===== src/rtl/fifo_pkt_pkg.sv =====
// Shared types and helpers for the FIFO packet framer.
package fifo_pkt_pkg;

    typedef enum logic {
        COLLECT = 1'b0,
        CSUM    = 1'b1
    } state_t;

    // Widest data word the checksum helper handles; callers zero-extend and truncate.
    localparam int unsigned CSUM_MAX_W = 64;

    // Word-index width able to hold 0..pkt_len.
    function automatic int unsigned idx_w(input int unsigned pkt_len);
        return $clog2(pkt_len + 1);
    endfunction

    function automatic logic [CSUM_MAX_W-1:0] csum_step(input logic [CSUM_MAX_W-1:0] acc,
                                                        input logic [CSUM_MAX_W-1:0] word);
        return acc ^ word;
    endfunction

endpackage


===== src/rtl/fifo_pkt_out_reg.sv =====
// One-entry valid/ready holding register for packet beats (data, sop, eop).
module fifo_pkt_out_reg #(
    parameter int unsigned DATA_W = 8
) (
    input  logic              clk,
    input  logic              rst,
    input  logic              i_load,
    input  logic [DATA_W-1:0] i_data,
    input  logic              i_sop,
    input  logic              i_eop,
    input  logic              i_rdy,
    output logic              o_vld,
    output logic [DATA_W-1:0] o_data,
    output logic              o_sop,
    output logic              o_eop,
    output logic              o_slot_free
);

    logic              r_vld;
    logic [DATA_W-1:0] r_data;
    logic              r_sop;
    logic              r_eop;

    assign o_slot_free = !r_vld || i_rdy;

    // i_load is only raised while o_slot_free is high, so a held beat is never overwritten.
    always_ff @(posedge clk or posedge rst) begin
        if (rst) begin
            r_vld  <= 1'b0;
            r_data <= '0;
            r_sop  <= 1'b0;
            r_eop  <= 1'b0;
        end else if (i_load) begin
            r_vld  <= 1'b1;
            r_data <= i_data;
            r_sop  <= i_sop;
            r_eop  <= i_eop;
        end else if (i_rdy) begin
            r_vld  <= 1'b0;
        end
    end

    assign o_vld  = r_vld;
    assign o_data = r_data;
    assign o_sop  = r_sop;
    assign o_eop  = r_eop;

endmodule


===== src/rtl/fifo_pkt_framer.sv =====
// Groups PKT_LEN FIFO words into packets and appends an XOR checksum beat.
// Optional idle timeout closing partial packets: define FIFO_PKT_TIMEOUT_EN.
module fifo_pkt_framer
    import fifo_pkt_pkg::*;
#(
    parameter int unsigned DATA_W  = 8,
    parameter int unsigned PKT_LEN = 4,
    parameter int unsigned TIMEOUT = 16
) (
    input  logic              clk,
    input  logic              rst,
    input  logic [DATA_W-1:0] data_in,
    input  logic              data_in_vld,
    output logic              data_in_rdy,
    output logic [DATA_W-1:0] pkt_data,
    output logic              pkt_sop,
    output logic              pkt_eop,
    output logic              pkt_vld,
    input  logic              pkt_rdy,
    output logic [15:0]       pkt_count
);

    localparam int unsigned    IDX_W    = idx_w(PKT_LEN);
    localparam logic [IDX_W-1:0] LAST_IDX = IDX_W'(PKT_LEN - 1);

    state_t            r_state, w_state_nxt;
    logic [IDX_W-1:0]  r_idx, w_idx_nxt;
    logic [DATA_W-1:0] r_acc, w_acc_nxt;
    logic [DATA_W-1:0] w_acc_base;
    logic [15:0]       r_pkt_count;

    logic              w_slot_free;
    logic              w_accept;
    logic              w_timeout;
    logic              w_load;
    logic [DATA_W-1:0] w_ld_data;
    logic              w_ld_sop;
    logic              w_ld_eop;

`ifdef FIFO_PKT_TIMEOUT_EN
    logic [15:0] r_idle;

    assign w_timeout = (r_state == COLLECT) && (r_idx != '0) && (r_idle == 16'(TIMEOUT));

    always_ff @(posedge clk or posedge rst) begin
        if (rst) begin
            r_idle <= '0;
        end else if (r_state != COLLECT || r_idx == '0 || w_accept || w_timeout) begin
            r_idle <= '0;
        end else begin
            r_idle <= r_idle + 16'd1;
        end
    end
`else
    logic [15:0] w_timeout_unused;

    assign w_timeout_unused = 16'(TIMEOUT);
    assign w_timeout        = 1'b0;
`endif

    assign data_in_rdy = !rst && (r_state == COLLECT) && w_slot_free && !w_timeout;
    assign w_accept    = data_in_vld && data_in_rdy;
    // First word of a packet restarts the checksum rather than folding into stale state.
    assign w_acc_base  = (r_idx == '0) ? '0 : r_acc;

    always_comb begin
        w_state_nxt = r_state;
        w_idx_nxt   = r_idx;
        w_acc_nxt   = r_acc;
        w_load      = 1'b0;
        w_ld_data   = data_in;
        w_ld_sop    = 1'b0;
        w_ld_eop    = 1'b0;
        unique case (r_state)
            COLLECT: begin
                if (w_timeout) begin
                    w_state_nxt = CSUM;
                    w_idx_nxt   = '0;
                end else if (w_accept) begin
                    w_load    = 1'b1;
                    w_ld_sop  = (r_idx == '0);
                    w_acc_nxt = DATA_W'(csum_step(CSUM_MAX_W'(w_acc_base), CSUM_MAX_W'(data_in)));
                    if (r_idx == LAST_IDX) begin
                        w_state_nxt = CSUM;
                        w_idx_nxt   = '0;
                    end else begin
                        w_idx_nxt = r_idx + IDX_W'(1);
                    end
                end
            end
            CSUM: begin
                if (w_slot_free) begin
                    w_load      = 1'b1;
                    w_ld_data   = r_acc;
                    w_ld_eop    = 1'b1;
                    w_acc_nxt   = '0;
                    w_state_nxt = COLLECT;
                end
            end
            default: w_state_nxt = COLLECT;
        endcase
    end

    always_ff @(posedge clk or posedge rst) begin
        if (rst) begin
            r_state     <= COLLECT;
            r_idx       <= '0;
            r_acc       <= '0;
            r_pkt_count <= '0;
        end else begin
            r_state <= w_state_nxt;
            r_idx   <= w_idx_nxt;
            r_acc   <= w_acc_nxt;
            if (pkt_vld && pkt_rdy && pkt_eop) begin
                r_pkt_count <= r_pkt_count + 16'd1;
            end
        end
    end

    assign pkt_count = r_pkt_count;

    fifo_pkt_out_reg #(
        .DATA_W (DATA_W)
    ) u_out_reg (
        .clk         (clk),
        .rst         (rst),
        .i_load      (w_load),
        .i_data      (w_ld_data),
        .i_sop       (w_ld_sop),
        .i_eop       (w_ld_eop),
        .i_rdy       (pkt_rdy),
        .o_vld       (pkt_vld),
        .o_data      (pkt_data),
        .o_sop       (pkt_sop),
        .o_eop       (pkt_eop),
        .o_slot_free (w_slot_free)
    );

endmodule

===== config.mk =====
export PLATFORM = asap7
export DESIGN_NAME = fifo_pkt_framer
export DESIGN_NICKNAME = d
export VERILOG_FILES = /design/src/rtl/fifo_pkt_pkg.sv /design/src/rtl/fifo_pkt_out_reg.sv /design/src/rtl/fifo_pkt_framer.sv
export SDC_FILE = /design/constraint.sdc
export NUM_CORES = 1
export LEC_CHECK = 0
export ABC_AREA = 0
export BUFFER_PORTS_ARGS = -buffer_cell BUFx2_ASAP7_75t_R
export CAP_MARGIN = 20
export CORE_UTILIZATION = 45
export CORNER = TC
export DETAILED_ROUTE_END_ITERATION = 12
export PLACE_DENSITY = 0.7
export SLEW_MARGIN = 30
export SYNTH_ARGS = -nofsm -noshare
export SYNTH_HDL_FRONTEND = slang
export SYNTH_SLANG_ARGS = --single-unit

===== constraint.sdc =====
# times in ps, capacitances in fF
create_clock -name clk -period 265 [get_ports clk]
set_input_delay 13.25 -clock clk [delete_from_list [all_inputs] [get_ports clk]]
set_output_delay 13.25 -clock clk [all_outputs]
set_load 2 [all_outputs]

# == Word level (Yosys, flattened, before mapping) ==
# Index checks and enable logic that the tools add are counted.
# totals
regBits,39
latch_bits,0
ram_bits,0
romBits,0
inputBits,12
output_inout_bits,28
word_cells,46
memories,0
# classes
n_addsub,2
mul,0
div,0
order_cmp,0
eq_ne,3
shift,0
n_mux,19
bitwise,2
n_reduce_logical,12
# ops
cell,n
$mux 8,5
$add 16x1->16 const B,1
$pmux 8 s2,1
$mux 1,10
$xor 8x8->8,1
$logic_and 1x1->1,5
$pmux 1 s2,2
$reduce_and 2->1,2
$add 3x1->3 const B,1
$eq 3x2->1 const B,1
$logic_not 3->1,1
$mux 3,1
$logic_not 1->1,2
$ne 2x1->1 const B,1
$ne 2x2->1 const B,1
$reduce_bool 2->1,1
$logic_or 1x1->1,1
$not 1->1,1

# == Depth between registers and ports, before layout ==
# Gate-level depths: netlist of the first run.
# logic_depth
depth_word,7
ltp_mapped,6
depth_no_buf,4

# == Modules after synthesis ==
# A second synthesis of the first run with hierarchy kept.
# hier_totals
hier_cells,206
area_unflattened_um2,30.122
# by_module_without_submodules
mod,instances,cells_each,area_per_inst_um2,seq_area_each_um2
fifo_pkt_framer,1,156,22.803,10.614
fifo_pkt_out_reg,1,50,7.319,4.170

# == Worst setup path after synthesis of the first run ==
# Ideal clock, no wire load.
# synth_path
kind,input-to-reg
from,input rst
to,register r_acc[6]
arrival_ps,294.8
required_ps,256.6
setup_slack_ps,-38.2
path_stages,6
cell_sequence,INVx1 -> AND4x1 -> BUFx2 -> OR2x2 -> BUFx3 -> OAI21x1
# synth_via
elab_chain_len,6
# synth_lines
item,line_no,source
start: declaration,fifo_pkt_framer.sv:11,"input logic rst,"
$logic_not 1->1 (no source line),--,
$logic_and 1x1->1 (2 in series),fifo_pkt_framer.sv:61,assign data_in_rdy = !rst && (r_state == COLLECT) && w_slot_free && !w_timeout;
$logic_and 1x1->1,fifo_pkt_framer.sv:62,assign w_accept = data_in_vld && data_in_rdy;
$ne 2x2->1 (no source line),--,
$reduce_and 2->1 (no source line),--,
end signal: assignment,fifo_pkt_framer.sv:113,r_acc <= w_acc_nxt;
end: declaration,fifo_pkt_framer.sv:28,"logic [DATA_W-1:0] r_acc, w_acc_nxt;"
# Every way passes these cells.
# A chain may end at the register's enable or synchronous reset.

# == Final worst setup path of the first run ==
# layout_path
from,"register r_pkt_count[3], in the netlist pkt_count[3]"
to,"register r_pkt_count[7], in the netlist pkt_count[7]"
# layout_via
elab_chain_len,1
# layout_lines
item,line_no,source
start: declaration,fifo_pkt_framer.sv:30,logic [15:0] r_pkt_count;
start signal: assignment,fifo_pkt_framer.sv:115,r_pkt_count <= r_pkt_count + 16'd1;
$add 16x1->16,fifo_pkt_framer.sv:115,
# Every way passes these cells.

==> results of run 1 <==
cell families (layout without fill, tap and decap cells):
family          count (synthesis)  in the layout  synth area share [%]
compound gates                 52             52                  20.2
buf+inv                        39            116                  6.95
xor+xnor                       14             14                  7.84
other cells                     1             39                 0.149
flops                          39             39                  50.3
simple gates                   47             47                  14.5
synth_stat cells:
| cell | count | share of area [%] |
|---|---|---|
| AOI21x1 | 8 | 3.2 |
| NAND2x1 | 8 | 2.4 |
| TIEHIx1 | 1 | 0.15 |
| AND4x1 | 1 | 0.35 |
| OA21x2 | 3 | 1.0 |
| BUFx3 | 2 | 0.60 |
| OAI21x1 | 23 | 9.1 |
| XNOR2x1 | 4 | 2.4 |
| OR4x1 | 8 | 2.8 |
| AND2x2 | 3 | 0.89 |
| AOI22x1 | 7 | 3.5 |
| BUFx2 | 5 | 1.2 |
| BUFx6f | 1 | 0.50 |
| OA211x2 | 1 | 0.40 |
| INVx1 | 31 | 4.6 |
| XNOR2x2 | 9 | 4.9 |
| OR5x1 | 1 | 0.40 |
| DFFASRHQNx1 | 39 | 50 |
| NOR2x1 | 2 | 0.60 |
| XOR2x2 | 1 | 0.55 |
| OR2x2 | 6 | 1.8 |
| AND3x1 | 2 | 0.60 |
| OR3x1 | 16 | 4.8 |
| AO21x1 | 10 | 3.0 |
placed cells by master (no fill, tap or decap):
cell type,n
BUFx2,63
DFFASRHQNx1,39
TIEHIx1,39
INVx1,30
OAI21x1,23
OR3x1,16
BUFx3,16
AO21x1,10
XNOR2x2,9
AOI21x1,8
NAND2x1,8
OR4x1,8
AOI22x1,7
OR2x2,6
XNOR2x1,4
AND2x2,3
OA21x2,3
BUFx6f,3
AND3x1,2
NOR2x1,2
INVx2,1
AND4x1,1
XOR2x2,1
OR5x1,1
OA211x2,1
BUFx10,1
INVx3,1
BUFx8,1
registers in the layout, indices dropped and copies added, names as in the netlist:
| name | flops |
|---|---|
| u_out_reg.o_sop | 1 |
| u_out_reg.o_vld | 1 |
| u_out_reg.o_eop | 1 |
| r_state | 1 |
| pkt_count | 16 |
| r_acc | 8 |
| u_out_reg.o_data | 8 |
| r_idx | 3 |
what timing repair did:
item	in CTS	in global routing
gates resized for setup	0	1
endpoints found under the hold margin	18	1
setup buffers	0	3
hold buffers	18	1
endpoints found under the setup margin	0	3
final cells by class:
cell class / count / area [um2]
Fill cell: 364 / 24.1
Tie cell: 39 / 1.71
Inverter: 31 / 1.37
Sequential cell: 39 / 14.8
Timing Repair Buffer: 77 / 6.07
Clock buffer: 7 / 0.744
Clock inverter: 1 / 0.0729
Tap cell: 58 / 1.69
Multi-Input combinational cell: 113 / 12.5
layer usage:
layer  track usage, %  vias up  wire length, um
M5               2.58        0               25
M3               12.9      104              248
M6                  0        0                0
M2               14.6     1157              193
M1                  -      817                -
M4               2.35       30               43
M7                  0        -                0
metrics by stage:
| stage | TNS (ps) | hold WS, ps | util (%) |
|---|---|---|---|
| finish | 0 | 0.813 | 61.8 |
| global placement | 0 | 41.8 | 57.8 |
| CTS | 0 | 0.170 | 61.1 |
| floorplan | 0 | 20.4 | - |
| detailed placement | 0 | 41.3 | 57.8 |
| global route | -7.91 | 0.362 | 61.8 |
report_power, final:
group | internal (mW) | switching (mW)
combinational | 0.157 | 0.163
clock | 0.0492 | 0.0573
sequential | 0.251 | 0.0548
total | 0.457 | 0.275
final timing paths:
kind	start	end	slack, ps	depth (start not counted)
setup / recovery	pkt_count[3]	pkt_count[7]	7	5
hold / removal	rst	r_state	0.8	3
setup reg to reg	pkt_count[3]	pkt_count[7]	7	5
hold reg to reg	r_acc[4]	u_out_reg.o_data[4]	64	1
max in group asynchronous	rst	pkt_count[11]	231	3
min in group clk	pkt_rdy	r_state	4	4
critical path, cell delays in order, from the launching register on:
cell and delay [ps]:
DFFASRHQNx1 72, OR4x1 38, OR4x1 54, BUFx6f 28
OR3x1 34, XNOR2x1 14
==> out/results.tsv, run 1 <==
stage	metric	value	unit
outcome	status	finished clean	
timing	final setup violation count	0	
yosys	Synth Area per Inst	0.153	um2
clock_network	TritonCTS clock tree	done	
place	HPWL after detailed placement	369	um
hold_path	Hold/Removal Path Class	in2async	
place	placed cell count	334	
timing	worst clock skew	4.98	ps
setup_path	startpoint types	register	
setup_path	Worst setup EP type	register	
clock_network	number of buffers created by CTS	5	
die	I/O pin cnt	40	
die	Core Area	63.0	um2
global_routing	all-layer global routing usage	6.60	%
setup_path	required time worst endpoint	301	ps
job	Max Cap Viol	0	
routing	drt drc	0	
place	post-place setup slack	7.16	ps
global_routing	first-pass GRT wire length	865	um
timing	worst-margin pin slew	118	ps
routing	1st-pass router iterations	2	
yosys	Synthesis Warnings	1	
place	port bufs	39	
routing	wire per inst	1.40	um
die	row count	29	
clock_network	clock buffer depth	2	
layout	# diodes	0	
pwr	Peak supply drop	4.27	mV
layout	Final nets	318	
timing	post-route setup slack	6.61	ps
timing	worst rel slew slack	63.1	%
die	full die area	102	um2
die	Vert. Die Dim	10.1	um
timing	Tmin final	258	ps
place	placed cell areas	36.4	um2
clock_network	clock root buffer	BUFx2	
setup_path	crit-path max FO	5	
layout	post-route insts no fill	365	
clock_network	Max H-tree Level	2	
clock_network	worst skew pair latency	53	ps
global_routing	number of global-route vias before repair	1993	
routing	vias per std cell	5.78	
clock_network	Worst-path clk slew	37	ps
setup_path	Critical Path AT	294	ps
global_routing	grt total ovfl	0	
die	Starting Density	46.6	%
timing	Max Freq	3870	MHz
layout	Final Cell Area	38.9	um2
yosys	cells after synthesis	192	
routing	DRT iter0 DRCs	40	
timing	Final Max Slew Viols	0	
pwr	Leak	25.8	nW
yosys	Cell variety after synth	24	
setup_path	CP Class	reg2reg	
routing	final WL	510	um
yosys	post-synthesis register bit count	39	
clock_network	# clock sinks	39	
routing	routed via count	2108	
yosys	area of the mapped netlist	29.4	um2
routing	Post-DRT Antenna Nets	0	
yosys	sequential-to-total area share from yosys stat	50.3	%
layout	fraction of layout cells with a size suffix above 1	35.5	%
layout	area grow syn2layout	32.6	%
timing	Final period util	97.5	%
die	die width	10.1	um
place	RePlAce Congestion	0.523	
pwr	pwr dens	18800	mW/mm2
timing	Fin. Hold Viols	0	
global_routing	largest net degree at the start of global routing	41	
timing	unrepaired setup endpoints after global routing	true	
pwr	Power, Total	732	uW
Note: power is estimated with default switching activity, not from simulation.
==> run 2, diff against run 1 <==
BUFFER_PORTS_ARGS = -buffer_cell BUFx4_ASAP7_75t_R   (was -buffer_cell BUFx2_ASAP7_75t_R)
==> run 2 against run 1 <==
Compared with the run above:
- clock power about the same
- total power increased by 3.3%
- via count decreased by 1.2%
- largest cell class unchanged
- largest power group unchanged
==> out/results.tsv, run 2 (synthesis results as in run 1) <==
stage	metric	value	unit	change
global_routing	largest net degree at the start of global routing	41		unchanged
die	row count	29		unchanged
timing	worst-margin pin slew	115	ps	was 118 ps
die	full die area	102	um2	unchanged
timing	post-route setup slack	6.99	ps	was 6.61 ps
layout	area grow syn2layout	33.6	%	was 32.6%
place	HPWL after detailed placement	375	um	was 369 um
layout	max reg flops	16		unchanged
timing	unrepaired setup endpoints after global routing	true		unchanged
setup_path	CP Class	reg2reg		unchanged
layout	fraction of layout cells with a size suffix above 1	33.3	%	was 35.5%
clock_network	worst skew pair latency	53	ps	about the same
routing	drt drc	0		unchanged
die	Starting Density	46.6	%	unchanged
global_routing	all-layer global routing usage	6.83	%	was 6.60%
job	Max Cap Viol	0		unchanged
clock_network	number of buffers created by CTS	5		unchanged
hold_path	Hold/Removal Path Class	in2reg		was in2async
clock_network	clock root buffer	BUFx2		unchanged
timing	worst clock skew	5.62	ps	was 4.98 ps
timing	Max Freq	3880	MHz	was 3870 MHz
timing	Fin. Hold Viols	0		unchanged
pwr	Leak	26.7	nW	was 25.8 nW
routing	final WL	512	um	was 510 um
timing	Final Max Slew Viols	0		unchanged
global_routing	grt total ovfl	0		unchanged
clock_network	TritonCTS clock tree	done		unchanged
place	port bufs	39		unchanged
setup_path	crit-path max FO	8		was 5
setup_path	startpoint types	register		unchanged
timing	worst rel slew slack	63.9	%	was 63.1%
place	RePlAce Congestion	0.549		was 0.523
layout	# diodes	0		unchanged
setup_path	Worst setup EP type	register		unchanged
global_routing	first-pass GRT wire length	883	um	was 865 um
routing	routed via count	2082		was 2,108
die	Vert. Die Dim	10.1	um	unchanged
setup_path	Critical Path AT	293	ps	was 294 ps
global_routing	number of global-route vias before repair	1963		was 1,993
pwr	pwr dens	19300	mW/mm2	was 18,800 mW/mm2
setup_path	required time worst endpoint	300	ps	was 301 ps
timing	Final period util	97.4	%	was 97.5%
die	Core Area	63.0	um2	unchanged
pwr	Peak supply drop	3.90	mV	was 4.27 mV
layout	most frequent cells in the layout	BUFx4, DFFASRHQNx1, TIEHIx1, INVx1, OAI21x1		was BUFx2, DFFASRHQNx1, TIEHIx1, INVx1, OAI21x1
layout	Final nets	309		was 318
die	die width	10.1	um	unchanged
clock_network	Worst-path clk slew	36	ps	was 37 ps
timing	Tmin final	258	ps	about the same
routing	1st-pass router iterations	3		was 2
outcome	status	finished clean		unchanged
clock_network	clock buffer depth	2		unchanged
pwr	Power, Total	756	uW	was 732 uW
routing	vias per std cell	5.86		was 5.78
routing	wire per inst	1.44	um	was 1.40 um
timing	final setup violation count	0		unchanged
routing	DRT iter0 DRCs	31		was 40
clock_network	Max H-tree Level	2		unchanged
clock_network	# clock sinks	39		unchanged
routing	Post-DRT Antenna Nets	0		unchanged
die	I/O pin cnt	40		unchanged
place	post-place setup slack	5.59	ps	was 7.16 ps
[run 2: cell count changes in the layout (fill, tap and decap cells not counted), sizes merged]
| cell | before | now |
|---|---|---|
| INV | 32 | 31 |
| BUF | 84 | 75 |
[run 2: final timing paths]
kind                                    from  slack, ps                   to  depth (start not counted)
worst max-delay path            pkt_count[3]          7         pkt_count[7]                          5
worst min-delay path              data_in[5]          4  u_out_reg.o_data[5]                          4
worst max register to register  pkt_count[3]          7         pkt_count[7]                          5
worst min register to register      r_acc[4]         64  u_out_reg.o_data[4]                          1
max in group asynchronous                rst        227             r_acc[1]                          3
min in group asynchronous                rst          6  u_out_reg.o_data[4]                          3
[run 2: metal layers]
layer  vias up  wire, um  GRT usage [%]
M4          30        36           2.07
M2        1153       203           16.0
M7           -         0              0
M1         798         -              -
M3         101       241           12.8
M5           0        30           2.79
M6           0         0              0
[run 2: report_power, final]
part           switching (mW)  leakage [nW]  internal (mW)
Sequential             0.0544          6.79          0.251
Clock                  0.0549         0.887         0.0476
Combinational           0.164          19.0          0.185
[run 2: final cells by class]
class / count / area, um2
Inverter: 31 / 1.37
Tie cell: 39 / 1.71
Tap cell: 58 / 1.69
Timing Repair Buffer: 68 / 6.46
Clock buffer: 7 / 0.744
Sequential cell: 39 / 14.8
Multi-Input combinational cell: 113 / 12.5
Fill cell: 372 / 23.7
[run 2: worst max-delay path, cell delays in order, from the launching register on]
cell and delay (ps):
DFFASRHQNx1 72, OR4x1 38, OR4x1 50, BUFx6f 29, OR3x1 35, XNOR2x1 14
[run 2: per-stage QoR]
step / instance area [um2] / util, % / std cells / hold WS [ps] / TNS, ps
floorplan: 31.1 / - / 230 / 20.4 / 0
global placement: 37.6 / 59.6 / 335 / 47.5 / 0
detailed placement: 37.6 / 59.6 / 335 / 47.6 / 0
CTS: 39.2 / 62.2 / 354 / 2.54 / 0
global route: 39.3 / 62.3 / 355 / 0.720 / -3.61
finish: 39.3 / 62.3 / 355 / 4.39 / 0
[run 2: what timing repair did]
action / in CTS / in global routing
hold buffers: 12 / 0
endpoints found under the hold margin: 18 / 0
gates resized for setup: 0 / 0
setup buffers: 0 / 1
endpoints found under the setup margin: 0 / 4
==> run 3, diff against run 2 <==
CORE_MARGIN = 0.5   (was not set)
HOLD_SLACK_MARGIN = 12.0   (was not set)
==> run 3 against run 2 <==
Compared with the run above:
- via count is 4.6% higher
- sequential power about the same
- hold slack improved by 9.2 ps
- routed wire length down 4.1%
- die area fell by 19%
- clock power up 4%
- clock skew is 1.3 ps lower
- total power rose by 1.5%
- maximum frequency grew 0.28%
- critical path type unchanged
- critical endpoint unchanged
- largest cell class unchanged
- largest power group unchanged
==> out/results.tsv, run 3 (synthesis results as in run 1) <==
stage	metric	value	unit	change
setup_path	r2r startpoint	pkt_count[3]		unchanged
setup_path	number of cells on the critical path	5		unchanged
timing	Final TNS setup	0	ps	unchanged
pwr	Power, Total	768	uW	was 756 uW
pwr	Peak supply drop	4.28	mV	was 3.90 mV
routing	routed via count	2178		was 2,082
job	Max Cap Viol	0		unchanged
pwr	Leak	28.5	nW	was 26.7 nW
hold_path	Worst Hold Path EP	r_acc[3]		was u_out_reg.o_data[5]
global_routing	first-pass GRT wire length	834	um	was 883 um
routing	final WL	491	um	was 512 um
clock_network	# clock sinks	39		unchanged
clock_network	clock root buffer	BUFx2		unchanged
timing	unrepaired setup endpoints after global routing	false		was true
hold_path	Hold/Removal Path Class	in2reg		unchanged
timing	Fin. Hold Viols	0		unchanged
die	full die area	82.4	um2	was 102 um2
setup_path	Reg-to-Reg End	pkt_count[7]		unchanged
layout	area grow syn2layout	39.0	%	was 33.6%
outcome	status	finished clean		unchanged
global_routing	largest net degree at the start of global routing	41		unchanged
setup_path	crit path buf inv count	1		unchanged
setup_path	Cell Chain, Critical Path	OR4x1 -> OR4x1 -> BUFx6f -> OR3x1 -> XNOR2x1		unchanged
place	HPWL after detailed placement	356	um	was 375 um
setup_path	R2R cell count	5		unchanged
clock_network	Worst-path clk slew	37	ps	was 36 ps
place	placed cell areas	37.7	um2	was 37.6 um2
die	Starting Density	46.9	%	was 46.6%
timing	Tmin final	257	ps	was 258 ps
timing	post-route setup slack	7.71	ps	was 6.99 ps
global_routing	all-layer global routing usage	8.12	%	was 6.83%
clock_network	clock buffer depth	2		unchanged
timing	Final Max Slew Viols	0		unchanged
layout	max reg flops	16		unchanged
layout	Final nets	329		was 309
setup_path	r2r setup slk	8	ps	was 7 ps
setup_path	Critical Path AT	293	ps	about the same
setup_path	Worst setup EP type	register		unchanged
routing	wire per inst	1.31	um	was 1.44 um
setup_path	CP Class	reg2reg		unchanged
clock_network	TritonCTS clock tree	done		unchanged
setup_path	required time worst endpoint	301	ps	was 300 ps
place	port bufs	39		unchanged
place	RePlAce Congestion	0.501		was 0.549
clock_network	Max H-tree Level	2		unchanged
pwr	pwr dens	18800	mW/mm2	was 19,300 mW/mm2
die	die width	9.08	um	was 10.1 um
setup_path	crit-path max FO	5		was 8
routing	vias per std cell	5.79		was 5.86
routing	Post-DRT Antenna Nets	0		unchanged
layout	Layout Utilization	65.3	%	was 62.3%
clock_network	worst skew pair latency	53	ps	about the same
timing	Max Freq	3890	MHz	was 3880 MHz
layout	post-route insts no fill	376		was 355
layout	# diodes	0		unchanged
global_routing	number of global-route vias before repair	1957		was 1,963
layout	Final Cell Area	40.8	um2	was 39.3 um2
hold_path	worst hold start	data_in[3]		was data_in[5]
timing	worst clock skew	4.36	ps	was 5.62 ps
die	Vert. Die Dim	9.08	um	was 10.1 um
setup_path	Most common cell on crit path	OR4x1		unchanged
clock_network	number of buffers created by CTS	5		unchanged
routing	drt drc	0		unchanged
timing	final setup violation count	0		unchanged
setup_path	CP max stage cell	DFFASRHQNx1		unchanged
timing	worst rel slew slack	61.5	%	was 63.9%
timing	worst-margin pin slew	123	ps	was 115 ps
routing	DRT iter0 DRCs	38		was 31
hold_path	worst hold stages	5		was 4
setup_path	slowest cell delay on critical path	71	ps	was 72 ps
die	I/O pin cnt	40		unchanged
global_routing	grt total ovfl	0		unchanged
place	post-place setup slack	6.66	ps	was 5.59 ps
layout	most frequent cells in the layout	BUFx4, DFFASRHQNx1, TIEHIx1, BUFx2, INVx1		was BUFx4, DFFASRHQNx1, TIEHIx1, INVx1, OAI21x1
timing	WHS	13.6	ps	was 4.39 ps
setup_path	CP top delay family	simple AND/OR/NAND/NOR gates		unchanged
setup_path	startpoint types	register		unchanged
die	row count	29		unchanged
timing	Final period util	97.1	%	was 97.4%
place	placed cell count	337		was 335
layout	fraction of layout cells with a size suffix above 1	37.7	%	was 33.3%
routing	1st-pass router iterations	4		was 3
die	Core Area	62.6	um2	was 63.0 um2
## run 3: cell types whose count changed in the layout (fill, tap and decap cells not counted), sizes merged
cell	delta
BUF	+20
INV	+1
## run 3: worst min-delay path: stages
cell and delay (ps):
BUFx2 13, BUFx4 22, OR3x1 15, AO21x1 18, OAI21x1 7
## run 3: what timing repair did
item | CTS | global route
endpoints found under the setup margin | 0 | 3
endpoints found under the hold margin | 58 | 3
hold buffers | 25 | 3
resized for setup | 0 | 0
setup buffers | 0 | 2
## run 3: final cells by class
type                            count  area (um2)
Tap cell                           58        1.69
Fill cell                         346        21.7
Multi-Input combinational cell    113        12.5
Clock buffer                        7       0.744
Inverter                           31        1.37
Clock inverter                      1      0.0729
Tie cell                           39        1.71
Timing Repair Buffer               88        7.96
Sequential cell                    39        14.8
## run 3: worst max-delay path by stage
| stage | from | end |
|---|---|---|
| 6_report | pkt_count[3] | pkt_count[7] |
| 5_1_grt | pkt_count[4] | pkt_count[10] |
| 2_1_floorplan | pkt_count[2] | pkt_count[15] |
| 3_5_place_dp | pkt_count[3] | pkt_count[7] |
| 3_3_place_gp | pkt_count[3] | pkt_count[7] |
| 4_1_cts | pkt_count[3] | pkt_count[7] |
## run 3: where the power goes
group,switching [mW],leakage (nW),internal [mW]
sequential,0.0543,6.79,0.251
clock,0.0578,0.964,0.0492
combinational,0.164,20.7,0.191
total,0.276,28.5,0.491
## run 3: per-layer routing
layer	vias to the layer above	track usage, %	routed length [um]
M6	0	0	0
M1	840	-	-
M2	1187	19.4	186
M3	119	15.4	239
M5	0	2.81	21
M7	-	0	0
M4	32	2.44	43
